`config.mk`:
```
export PLATFORM = ihp-sg13g2
export DESIGN_NAME = alu_instr_sequencer_flat
export DESIGN_NICKNAME = d
export VERILOG_FILES = /design/src/rtl/alu_instr_sequencer_if.sv /design/src/rtl/alu_instr_sequencer.sv /design/src/flat_wrapper.sv
export SDC_FILE = /design/constraint.sdc
export NUM_CORES = 1
export LEC_CHECK = 0
export ABC_CLOCK_PERIOD_IN_PS = 1800
export BUFFER_PORTS_ARGS = -buffer_cell sg13g2_buf_4
export CAP_MARGIN = 15
export CELL_PAD_IN_SITES_DETAIL_PLACEMENT = 0
export CELL_PAD_IN_SITES_GLOBAL_PLACEMENT = 1
export CORE_MARGIN = 24
export CORE_UTILIZATION = 31
export DETAILED_ROUTE_END_ITERATION = 8
export GPL_ROUTABILITY_DRIVEN = 0
export MAX_ROUTING_LAYER = Metal4
export PLACE_DENSITY = 0.87
export SLEW_MARGIN = 20
export SYNTH_ARGS = -nofsm -noshare
export SYNTH_HDL_FRONTEND = slang
export SYNTH_SLANG_ARGS = --single-unit
export TNS_END_PERCENT = 5
```
`constraint.sdc`:
```
create_clock -name clk -period 1.8 [get_ports clk]
set_input_delay 0.09 -clock clk [delete_from_list [all_inputs] [get_ports clk]]
set_output_delay 0.09 -clock clk [all_outputs]
set_load 0.02 [all_outputs]
```
`src/rtl/alu_instr_sequencer_if.sv`:
```
// Handshake and datapath-strobe bundle between the ALU instruction sequencer and its datapath.
// master = sequencer side, slave = datapath/memory side.
interface alu_instr_sequencer_if #(
   parameter int NUM_REGS = 16,
   parameter int OPCODE_W = 5
);
   // Handshakes: mem_ready and alu_done are level "result valid" flags sampled on the
   // rising clock edge while the sequencer is stalled in T1/T4; there is no ready back-pressure.
   logic                run;
   logic [31:0]         ir;
   logic                mem_ready;
   logic                alu_done;

   logic                PCout, MARin, IncPC, PCin, Read, MDRin, MDRout, IRin;
   logic                Yin, ZLOin, ZHIin, ZLowout, ZHighout, LOin, HIin, Cout;
   logic [OPCODE_W-1:0] alu_op;
   logic [NUM_REGS-1:0] rin_sel;
   logic [NUM_REGS-1:0] rout_sel;
   logic                busy;
   logic                halted;
   logic [1:0]          fault;
   logic [3:0]          state_dbg;

   modport master (
      input  run, ir, mem_ready, alu_done,
      output PCout, MARin, IncPC, PCin, Read, MDRin, MDRout, IRin,
             Yin, ZLOin, ZHIin, ZLowout, ZHighout, LOin, HIin, Cout,
             alu_op, rin_sel, rout_sel, busy, halted, fault, state_dbg
   );

   modport slave (
      output run, ir, mem_ready, alu_done,
      input  PCout, MARin, IncPC, PCin, Read, MDRin, MDRout, IRin,
             Yin, ZLOin, ZHIin, ZLowout, ZHighout, LOin, HIin, Cout,
             alu_op, rin_sel, rout_sel, busy, halted, fault, state_dbg
   );
endinterface

```
`src/rtl/alu_instr_sequencer.sv`:
```
// Moore fetch/decode/execute sequencer for 3-register ALU instructions (mul/div into HI/LO).
// Optional feature macro SEQ_IMM_EN: enables addi/andi/ori, which drive Cout instead of rout_sel[Rc].
module alu_instr_sequencer #(
   parameter int NUM_REGS  = 16,
   parameter int REG_SEL_W = 4,
   parameter int OPCODE_W  = 5,
   parameter int WAIT_MAX  = 15
) (
   input  logic                  clk,
   input  logic                  clr,
   alu_instr_sequencer_if.master bus
);

   localparam int WAIT_W = $clog2(WAIT_MAX + 1);
   localparam logic [WAIT_W-1:0] WAIT_LAST = WAIT_W'(WAIT_MAX - 1);

   localparam logic [OPCODE_W-1:0] OP_ADD = OPCODE_W'(5'b00011);
   localparam logic [OPCODE_W-1:0] OP_SUB = OPCODE_W'(5'b00100);
   localparam logic [OPCODE_W-1:0] OP_SHR = OPCODE_W'(5'b00101);
   localparam logic [OPCODE_W-1:0] OP_SHL = OPCODE_W'(5'b00110);
   localparam logic [OPCODE_W-1:0] OP_ROR = OPCODE_W'(5'b00111);
   localparam logic [OPCODE_W-1:0] OP_ROL = OPCODE_W'(5'b01000);
   localparam logic [OPCODE_W-1:0] OP_AND = OPCODE_W'(5'b01001);
   localparam logic [OPCODE_W-1:0] OP_OR  = OPCODE_W'(5'b01010);
   localparam logic [OPCODE_W-1:0] OP_MUL = OPCODE_W'(5'b01110);
   localparam logic [OPCODE_W-1:0] OP_DIV = OPCODE_W'(5'b01111);
   localparam logic [OPCODE_W-1:0] OP_NEG = OPCODE_W'(5'b10000);
   localparam logic [OPCODE_W-1:0] OP_NOT = OPCODE_W'(5'b10001);
`ifdef SEQ_IMM_EN
   localparam logic [OPCODE_W-1:0] OP_ADDI = OPCODE_W'(5'b11000);
   localparam logic [OPCODE_W-1:0] OP_ANDI = OPCODE_W'(5'b11001);
   localparam logic [OPCODE_W-1:0] OP_ORI  = OPCODE_W'(5'b11010);
`endif

   typedef enum logic [3:0] {
      S_IDLE, S_T0, S_T1, S_T2, S_T3, S_T4, S_T5, S_T6, S_HALT
   } state_t;

   state_t              state;
   logic [WAIT_W-1:0]   wait_cnt;
   logic [1:0]          fault_q;

   logic [OPCODE_W-1:0]  op;
   logic [REG_SEL_W-1:0] ra, rb, rc;
   logic                 op_legal;
   logic                 op_muldiv;
   logic [OPCODE_W-1:0]  alu_sel;
   logic                 unused_ir;

   assign op        = bus.ir[31 -: OPCODE_W];
   assign ra        = bus.ir[31-OPCODE_W -: REG_SEL_W];
   assign rb        = bus.ir[31-OPCODE_W-REG_SEL_W -: REG_SEL_W];
   assign rc        = bus.ir[31-OPCODE_W-2*REG_SEL_W -: REG_SEL_W];
   assign unused_ir = ^bus.ir[31-OPCODE_W-3*REG_SEL_W:0];
   assign op_muldiv = (op == OP_MUL) || (op == OP_DIV);

`ifdef SEQ_IMM_EN
   logic op_imm;
   assign op_imm = (op == OP_ADDI) || (op == OP_ANDI) || (op == OP_ORI);
`endif

   // Immediate forms reuse the ALU code of their register counterpart.
   always_comb begin
      op_legal = 1'b0;
      alu_sel  = op;
      case (op)
         OP_ADD, OP_SUB, OP_SHR, OP_SHL, OP_ROR, OP_ROL, OP_AND, OP_OR,
         OP_MUL, OP_DIV, OP_NEG, OP_NOT: op_legal = 1'b1;
`ifdef SEQ_IMM_EN
         OP_ADDI: begin op_legal = 1'b1; alu_sel = OP_ADD; end
         OP_ANDI: begin op_legal = 1'b1; alu_sel = OP_AND; end
         OP_ORI:  begin op_legal = 1'b1; alu_sel = OP_OR;  end
`endif
         default: op_legal = 1'b0;
      endcase
   end

   always_ff @(posedge clk or posedge clr) begin
      if (clr) begin
         state    <= S_IDLE;
         wait_cnt <= '0;
         fault_q  <= 2'b00;
      end else begin
         case (state)
            S_IDLE: if (bus.run) state <= S_T0;
            S_T0: begin
               state    <= S_T1;
               wait_cnt <= '0;
            end
            // A ready arriving on the last allowed stall cycle still completes the fetch.
            S_T1: begin
               if (bus.mem_ready) begin
                  state <= S_T2;
               end else if (wait_cnt == WAIT_LAST) begin
                  state   <= S_HALT;
                  fault_q <= 2'b10;
               end else begin
                  wait_cnt <= wait_cnt + 1'b1;
               end
            end
            S_T2: state <= S_T3;
            S_T3: begin
               if (!op_legal) begin
                  state   <= S_HALT;
                  fault_q <= 2'b01;
               end else begin
                  state    <= S_T4;
                  wait_cnt <= '0;
               end
            end
            S_T4: begin
               if (!op_muldiv || bus.alu_done) begin
                  state <= S_T5;
               end else if (wait_cnt == WAIT_LAST) begin
                  state   <= S_HALT;
                  fault_q <= 2'b11;
               end else begin
                  wait_cnt <= wait_cnt + 1'b1;
               end
            end
            S_T5: begin
               if (op_muldiv)    state <= S_T6;
               else if (bus.run) state <= S_T0;
               else              state <= S_IDLE;
            end
            S_T6:   state <= bus.run ? S_T0 : S_IDLE;
            S_HALT: state <= S_HALT;
            default: state <= S_IDLE;
         endcase
      end
   end

   // Strobes decode from the registered state plus the live IR, so the register selects
   // track whatever IRin loaded during T2.
   always_comb begin
      bus.PCout    = 1'b0;
      bus.MARin    = 1'b0;
      bus.IncPC    = 1'b0;
      bus.PCin     = 1'b0;
      bus.Read     = 1'b0;
      bus.MDRin    = 1'b0;
      bus.MDRout   = 1'b0;
      bus.IRin     = 1'b0;
      bus.Yin      = 1'b0;
      bus.ZLOin    = 1'b0;
      bus.ZHIin    = 1'b0;
      bus.ZLowout  = 1'b0;
      bus.ZHighout = 1'b0;
      bus.LOin     = 1'b0;
      bus.HIin     = 1'b0;
      bus.Cout     = 1'b0;
      bus.alu_op   = '0;
      bus.rin_sel  = '0;
      bus.rout_sel = '0;
      case (state)
         S_T0: begin
            bus.PCout = 1'b1;
            bus.MARin = 1'b1;
            bus.IncPC = 1'b1;
            bus.ZLOin = 1'b1;
         end
         S_T1: begin
            bus.ZLowout = 1'b1;
            bus.PCin    = 1'b1;
            bus.Read    = 1'b1;
            bus.MDRin   = 1'b1;
         end
         S_T2: begin
            bus.MDRout = 1'b1;
            bus.IRin   = 1'b1;
         end
         S_T3: begin
            bus.rout_sel[rb] = 1'b1;
            bus.Yin          = 1'b1;
         end
         S_T4: begin
            bus.ZLOin  = 1'b1;
            bus.ZHIin  = op_muldiv;
            bus.alu_op = alu_sel;
`ifdef SEQ_IMM_EN
            if (op_imm) bus.Cout = 1'b1;
            else        bus.rout_sel[rc] = 1'b1;
`else
            bus.rout_sel[rc] = 1'b1;
`endif
         end
         S_T5: begin
            bus.ZLowout = 1'b1;
            if (op_muldiv) bus.LOin = 1'b1;
            else           bus.rin_sel[ra] = 1'b1;
         end
         S_T6: begin
            bus.ZHighout = 1'b1;
            bus.HIin     = 1'b1;
         end
         default: ;
      endcase
   end

   assign bus.busy      = (state != S_IDLE) && (state != S_HALT);
   assign bus.halted    = (state == S_HALT);
   assign bus.fault     = fault_q;
   assign bus.state_dbg = state;

endmodule

```
`src/flat_wrapper.sv`:
```
// flat-port wrapper written by rule: the top's interface ports become plain ports
module alu_instr_sequencer_flat 
#(
   parameter int NUM_REGS  = 16,
   parameter int REG_SEL_W = 4,
   parameter int OPCODE_W  = 5,
   parameter int WAIT_MAX  = 15
)
  (clk, clr, bus_run, bus_ir, bus_mem_ready, bus_alu_done, bus_PCout, bus_MARin, bus_IncPC, bus_PCin, bus_Read, bus_MDRin, bus_MDRout, bus_IRin, bus_Yin, bus_ZLOin, bus_ZHIin, bus_ZLowout, bus_ZHighout, bus_LOin, bus_HIin, bus_Cout, bus_alu_op, bus_rin_sel, bus_rout_sel, bus_busy, bus_halted, bus_fault, bus_state_dbg);
  alu_instr_sequencer_if #(.NUM_REGS(NUM_REGS), .OPCODE_W(OPCODE_W)) bus_i ();
  input  logic clk;
  input  logic clr;
  input wire logic [$bits(bus_i.run)-1:0] bus_run;
  input wire logic [$bits(bus_i.ir)-1:0] bus_ir;
  input wire logic [$bits(bus_i.mem_ready)-1:0] bus_mem_ready;
  input wire logic [$bits(bus_i.alu_done)-1:0] bus_alu_done;
  output wire logic [$bits(bus_i.PCout)-1:0] bus_PCout;
  output wire logic [$bits(bus_i.MARin)-1:0] bus_MARin;
  output wire logic [$bits(bus_i.IncPC)-1:0] bus_IncPC;
  output wire logic [$bits(bus_i.PCin)-1:0] bus_PCin;
  output wire logic [$bits(bus_i.Read)-1:0] bus_Read;
  output wire logic [$bits(bus_i.MDRin)-1:0] bus_MDRin;
  output wire logic [$bits(bus_i.MDRout)-1:0] bus_MDRout;
  output wire logic [$bits(bus_i.IRin)-1:0] bus_IRin;
  output wire logic [$bits(bus_i.Yin)-1:0] bus_Yin;
  output wire logic [$bits(bus_i.ZLOin)-1:0] bus_ZLOin;
  output wire logic [$bits(bus_i.ZHIin)-1:0] bus_ZHIin;
  output wire logic [$bits(bus_i.ZLowout)-1:0] bus_ZLowout;
  output wire logic [$bits(bus_i.ZHighout)-1:0] bus_ZHighout;
  output wire logic [$bits(bus_i.LOin)-1:0] bus_LOin;
  output wire logic [$bits(bus_i.HIin)-1:0] bus_HIin;
  output wire logic [$bits(bus_i.Cout)-1:0] bus_Cout;
  output wire logic [$bits(bus_i.alu_op)-1:0] bus_alu_op;
  output wire logic [$bits(bus_i.rin_sel)-1:0] bus_rin_sel;
  output wire logic [$bits(bus_i.rout_sel)-1:0] bus_rout_sel;
  output wire logic [$bits(bus_i.busy)-1:0] bus_busy;
  output wire logic [$bits(bus_i.halted)-1:0] bus_halted;
  output wire logic [$bits(bus_i.fault)-1:0] bus_fault;
  output wire logic [$bits(bus_i.state_dbg)-1:0] bus_state_dbg;
  assign bus_i.run = bus_run;
  assign bus_i.ir = bus_ir;
  assign bus_i.mem_ready = bus_mem_ready;
  assign bus_i.alu_done = bus_alu_done;
  assign bus_PCout = bus_i.PCout;
  assign bus_MARin = bus_i.MARin;
  assign bus_IncPC = bus_i.IncPC;
  assign bus_PCin = bus_i.PCin;
  assign bus_Read = bus_i.Read;
  assign bus_MDRin = bus_i.MDRin;
  assign bus_MDRout = bus_i.MDRout;
  assign bus_IRin = bus_i.IRin;
  assign bus_Yin = bus_i.Yin;
  assign bus_ZLOin = bus_i.ZLOin;
  assign bus_ZHIin = bus_i.ZHIin;
  assign bus_ZLowout = bus_i.ZLowout;
  assign bus_ZHighout = bus_i.ZHighout;
  assign bus_LOin = bus_i.LOin;
  assign bus_HIin = bus_i.HIin;
  assign bus_Cout = bus_i.Cout;
  assign bus_alu_op = bus_i.alu_op;
  assign bus_rin_sel = bus_i.rin_sel;
  assign bus_rout_sel = bus_i.rout_sel;
  assign bus_busy = bus_i.busy;
  assign bus_halted = bus_i.halted;
  assign bus_fault = bus_i.fault;
  assign bus_state_dbg = bus_i.state_dbg;
  alu_instr_sequencer #(.NUM_REGS(NUM_REGS), .REG_SEL_W(REG_SEL_W), .OPCODE_W(OPCODE_W), .WAIT_MAX(WAIT_MAX)) u_core (.clk(clk), .clr(clr), .bus(bus_i));
endmodule
```
==> impl_results.md, run 1 <==
* Status: completed
* TNS Setup at 0 ns
* WS Path Type: flop to output pin
* Syn-to-layout area delta at 55.21%
* Final Skew at 0.001118 ns
* Final Cycle Share at 0.8647
* Final HPWL DP at around 6.4 mm
* Post-layout util at 0.5045
* Final Max Tran Viols at 0
* Syn_nets at roughly 230
* Max-Cap Viols at 0
* Cells along the critical path: nor2_1 > nand2_1 > nor2_2 > nand3_1 > o21ai_1 > buf_4
* Reg power frac at 0.344
* Buf+Inv Stages, Crit Path at 1
* CTS max path bufs at 2
* Endpoint type of the worst setup path: output pin
* Total gr overflow at 0
* Ratio of cells with drive above 1 in the final layout at 0.3297
* Placed Cells incl. Taps at between 200 and 300
* Antenna Nets Post-Route at 0
* Highest-delay cell along the critical path: dfrbpq_1
* Post-route cell area at between 3000 and 4000 sq um
* Switching Power at 525.1 uW
* Post-Syn Instances at 197
* Logic pwr share at 0.578
* CTS clock-pin slew for the worst setup and hold paths at roughly 0.040 ns
* Vias in the first global route at between 1500 and 2000
* CP startpoint kind: flop
* Port bufs at 81
* Synth Cell Area at approximately 2100 sq um
* Worst path max stage delay at between 0.2 and 0.3 ns
* Largest net degree at the start of global routing at 9
* Switching Share at 0.3963
* Pins over their fanout limit at 0
* Die width at approximately 130 microns
* Crit-path leading delay family: simple AND/OR/NAND/NOR gates
* I/O pin count at 98
* Hold Slack at 0.1402 ns
* Sink Count at 10
* Commonest cells after routing, fill and taps aside: buf_4, nor2_1, nand2_1
* Worst-path maximum fanout at 8
* TritonCTS Buffers at 3
* Drt pass-1 iters at 4
* Post-CTS Resized at 0
* Die area at between 15000 and 20000 sq um
* Pwr Total at 1.325 mW
* Fmax at 642.5 MHz
* WL per Instance at ~26 microns
* Initial antenna violation count at 0
* Peak supply drop at ~4.3 mV
* Lkg Pwr at ~220 nW
* Final Non-Filler Cells at ~280
* Clock power frac at 0.078
* Routed WL at 7.313 mm
* GRT Util Overall at 0.07938
* Global-route wire length before repair at between 10 and 15 mm
* DRT iter0 DRCs at roughly 140
* Initial Util at 0.3251
* Synth Warn # at 1
* Int Power at roughly 800 uW
* Period minus WS final at between 1.5 and 2 ns
* Vias after detailed routing at roughly 1600
* Worst Hold Class: input port to flop
* Clk root buf: buf_4
* Ant. Diodes at 0
* Mean Syn Cell Area at between 10 and 15 sq um
* H-tree levels at 1
* DRC Markers at 0
* Worst slew pin tran at between 0.3 and 0.4 ns
* Pre-CTS setup slack at 0.4524 ns
* Arr. time, crit path at between 1 and 1.5 ns
* # hold bufs at CTS at 0
* Final nets at between 300 and 400
* Placed instance area at about 3300 sq um
* PD cells at around 400 nW/um^2
* Final Hold Viols at 0
* Vias per inst at approximately 5.6
* RSZ-0062 raised after global routing: no
* Register bit total from synthesis at 10
* Rows at 21
* Postcts setup bufs at 0
* Final Worst Setup Slack at roughly 0.24 ns
* Synth cell types at 29
* Sequential area share after synthesis at 0.2286
* Skew-Pair Late Insertion Delay at approximately 0.16 ns
* Max transition margin at 0.8483
* Tapcells at 0
* CTS tree: built
* Core area at 6592 sq um
* Leading cell type in the layout, fill and taps excluded: buf_4
* Die H at about 130 microns
* Setup-failing EPs final at 0
* Worst EP required at about 1.7 ns
cell type report:
type,count,area [sq um]
multi-input combinational,162,1486
sequential,10,489.9
fill,432,3266
inverter,12,70.76
clock buffer,3,43.55
tie,1,7.258
timing repair buffer,88,1228
cells in the mapped netlist:
cell type   n  area share
nor2_1     27       0.091
nand2_1    26       0.088
o21ai_1    24        0.10
nand3_1    17       0.072
nor2b_1    14       0.059
buf_1      11       0.037
inv_1      11       0.028
dfrbpq_1   10        0.23
nand2b_1   10       0.042
nand4_1     8       0.041
and2_1      5       0.021
nand3b_1    4       0.024
nor3_1      4       0.017
a21oi_1     3       0.013
a221oi_1    3       0.020
and3_1      3       0.018
nand2_2     3       0.015
a22oi_1     2       0.010
mux2_1      2       0.017
a21o_1      1      0.0059
buf_2       1      0.0042
inv_4       1      0.0051
nor2_2      1      0.0051
nor4_1      1      0.0051
nor4_2      1       0.010
or2_1       1      0.0042
or3_1       1      0.0059
or4_1       1      0.0068
tielo       1      0.0034
flip-flops by register name, summed over array words and instances, names as in the netlist:
signal,flops
u_core.wait_cnt,4
u_core.bus.state_dbg,4
u_core.bus.fault,2
power by group through the flow:
stage | combinational, mW | sequential, mW | clock [mW]
2_1_floorplan | 0.410 | 0.466 | 0
3_3_place_gp | 0.765 | 0.462 | 0
3_5_place_dp | 0.772 | 0.461 | 0
4_1_cts | 0.774 | 0.458 | 0.107
5_1_grt | 0.837 | 0.468 | 0.118
6_report | 0.766 | 0.456 | 0.103
routing by layer:
layer	track usage	wire length, microns
Metal2	0.1197	3333
Metal3	0.1095	3902
Metal4	0	77
Metal5	-	0
logic make-up (layout without fill, tap and decap cells):
family | count (synthesis) | count (layout) | share of synthesized area
mux | 2 | 2 | 0.01694
simple gates | 127 | 127 | 0.5258
buf+inv | 24 | 103 | 0.07452
flops | 10 | 10 | 0.2286
other cells | 1 | 1 | 0.003387
compound gates | 33 | 33 | 0.1507
final timing paths:
kind / slack [ns] / depth (start not counted) / end / start
setup / recovery: 0.24 / 6 / bus_rout_sel[15] / u_core.bus.state_dbg[3]
hold / removal: 0.14 / 3 / u_core.bus.state_dbg[0] / bus_run
setup reg to reg: 0.45 / 6 / u_core.wait_cnt[1] / u_core.bus.state_dbg[3]
hold reg to reg: 0.30 / 2 / u_core.bus.fault[1] / u_core.bus.fault[1]
max in group asynchronous: 1.36 / 3 / u_core.bus.fault[0] / clr
min in group asynchronous: 0.21 / 2 / u_core.bus.state_dbg[0] / clr
tightest hold or removal path, cell delays in order:
cell and delay [ns]:
buf_4 0.06, nor2_1 0.06, a22oi_1 0.06
Note: power is estimated with default switching activity, not from simulation.
==> inputs of run 2 (changes only) <==
--- a/config.mk
+++ b/config.mk
@@ -16,6 +16,7 @@
 export GPL_ROUTABILITY_DRIVEN = 0
 export MAX_ROUTING_LAYER = Metal4
 export PLACE_DENSITY = 0.87
+export REMOVE_ABC_BUFFERS = 1
 export SLEW_MARGIN = 20
 export SYNTH_ARGS = -nofsm -noshare
 export SYNTH_HDL_FRONTEND = slang
==> impl_results.md, run 2 (synthesis gave the netlist of run 1 again) <==
* Setup-failing EPs final at 0
* Max transition margin at 0.8662
* Fmax at roughly 660 MHz
* Pins over their fanout limit at 0
* CTS clock-pin slew for the worst setup and hold paths at approximately 0.04 ns
* Routed WL at 7.115 mm
* Lkg Pwr at approximately 220 nW
* DRC Markers at 0
* Initial Util at 0.3251
* Syn-to-layout area delta at 56.14%
* Filler instances at roughly 440
* Pwr Total at around 1.3 mW
* Ant. Diodes at 0
* Core area at ~6600 sq um
* Final Hold Viols at 0
* Ratio of cells with drive above 1 in the final layout at 0.3273
* Final Skew at 0.001881 ns
* Arr. time, crit path at around 1.4 ns
* WS Path Type: flop to output pin
* Sink Count at 10
* Commonest cells after routing, fill and taps aside: buf_4, nor2_1, nand2_1
* Antenna Nets Post-Route at 0
* Worst Hold Class: input port to flop
* Worst-path maximum fanout at 8
* DRT iter0 DRCs at 68
* Max-Cap Viols at 0
* Die area at between 15000 and 20000 sq um
* TritonCTS Buffers at 3
* Tapcells at 0
* Port bufs at 81
* Vias per inst at between 5 and 6
* Period minus WS final at 1.525 ns
* Register area at slightly below 500 sq um
* Die width at approximately 130 microns
* Multi-input gate area at roughly 1500 sq um
* Clk root buf: buf_4
* Total gr overflow at 0
* Die H at roughly 130 microns
* Pre-CTS setup slack at ~0.4 ns
* Final nets at between 300 and 400
* Leading cell type in the layout, fill and taps excluded: buf_4
* Rows at 21
* Largest net degree at the start of global routing at 9
* Initial antenna violation count at 0
* Global-route wire length before repair at 11.02 mm
* RSZ-0062 raised after global routing: no
* CP startpoint kind: flop
* Post-layout util at 0.5076
* CTS max path bufs at 2
* WL per Instance at between 20 and 30 microns
* Peak supply drop at 2.258 mV
* Final HPWL DP at between 6 and 7 mm
* Vias in the first global route at between 1500 and 2000
* Final Cycle Share at 0.8471
* Vias after detailed routing at ~1500
* I/O pin count at 98
* Skew-Pair Late Insertion Delay at 0.17 ns
* TNS Setup at 0 ns
* Drt pass-1 iters at 4
* H-tree levels at 1
* Final Worst Setup Slack at approximately 0.28 ns
* Final Max Tran Viols at 0
* PD cells at a little under 400 nW/um^2
* Worst EP required at roughly 1.7 ns
* GRT Util Overall at 0.07713
* CTS tree: built
* Status: completed
* Endpoint type of the worst setup path: output pin
* Worst slew pin tran at 0.3354 ns
run 2: cell types whose count changed in the layout (fill, tap and decap cells not counted):
cell | previous run | this run
buf_4 | 84 | 85
buf_2 | 1 | 0
buf_1 | 6 | 8
run 2: layer usage:
metal,routed length (microns),GRT usage
Metal2,3587,0.1300
Metal3,3457,0.09583
Metal4,70,0
Metal5,0,-
run 2: repair_timing:
item / in CTS / in global routing
setup buffers: 0 / 3
gates resized for setup: 0 / 0
endpoints found under the hold margin: 0 / 0
hold buffers: 0 / 0
setup endpoints to repair: 0 / 4
run 2: worst paths after layout:
path,from,to,slack (ns),cells after the start
setup / recovery,u_core.bus.state_dbg[3],bus_rout_sel[4],0.28,6
hold / removal,bus_run,u_core.bus.state_dbg[0],0.12,3
setup reg to reg,u_core.bus.state_dbg[3],u_core.wait_cnt[1],0.44,9
hold reg to reg,u_core.bus.fault[1],u_core.bus.fault[1],0.29,2
max in group asynchronous,clr,u_core.wait_cnt[0],1.34,3
min in group asynchronous,clr,u_core.bus.state_dbg[3],0.22,2
run 2: critical path, cell delays in order, from the launching register on:
cell and delay, ns:
dfrbpq_1 0.25, nor2_1 0.16, nand2_1 0.15, nor2_2 0.18, nand3b_1 0.21, o21ai_1 0.17, buf_4 0.15
run 2: area by class of cell:
| type | count | share of cell area |
|---|---|---|
| inverter | 12 | 0.02115 |
| sequential | 10 | 0.1464 |
| clock buffer | 3 | 0.01302 |
| timing repair buffer | 90 | 0.3731 |
| tie | 1 | 0.002169 |
| multi-input combinational | 162 | 0.4441 |
run 2: metrics by stage:
stage	hold WS (ns)	cells	area [sq um]
6_report	0.1211	278	3346
5_1_grt	0.1375	278	3346
4_1_cts	0.1184	275	3317
3_5_place_dp	0.2846	272	3273
3_3_place_gp	0.2791	272	3273
2_1_floorplan	0.2215	185	2054
run 2: where the power goes:
group | switching [mW] | internal, mW | total (mW)
Clock | 0.0489 | 0.0611 | 0.110
Sequential | 0.0584 | 0.400 | 0.459
Combinational | 0.417 | 0.338 | 0.754
Total | 0.524 | 0.799 | 1.32
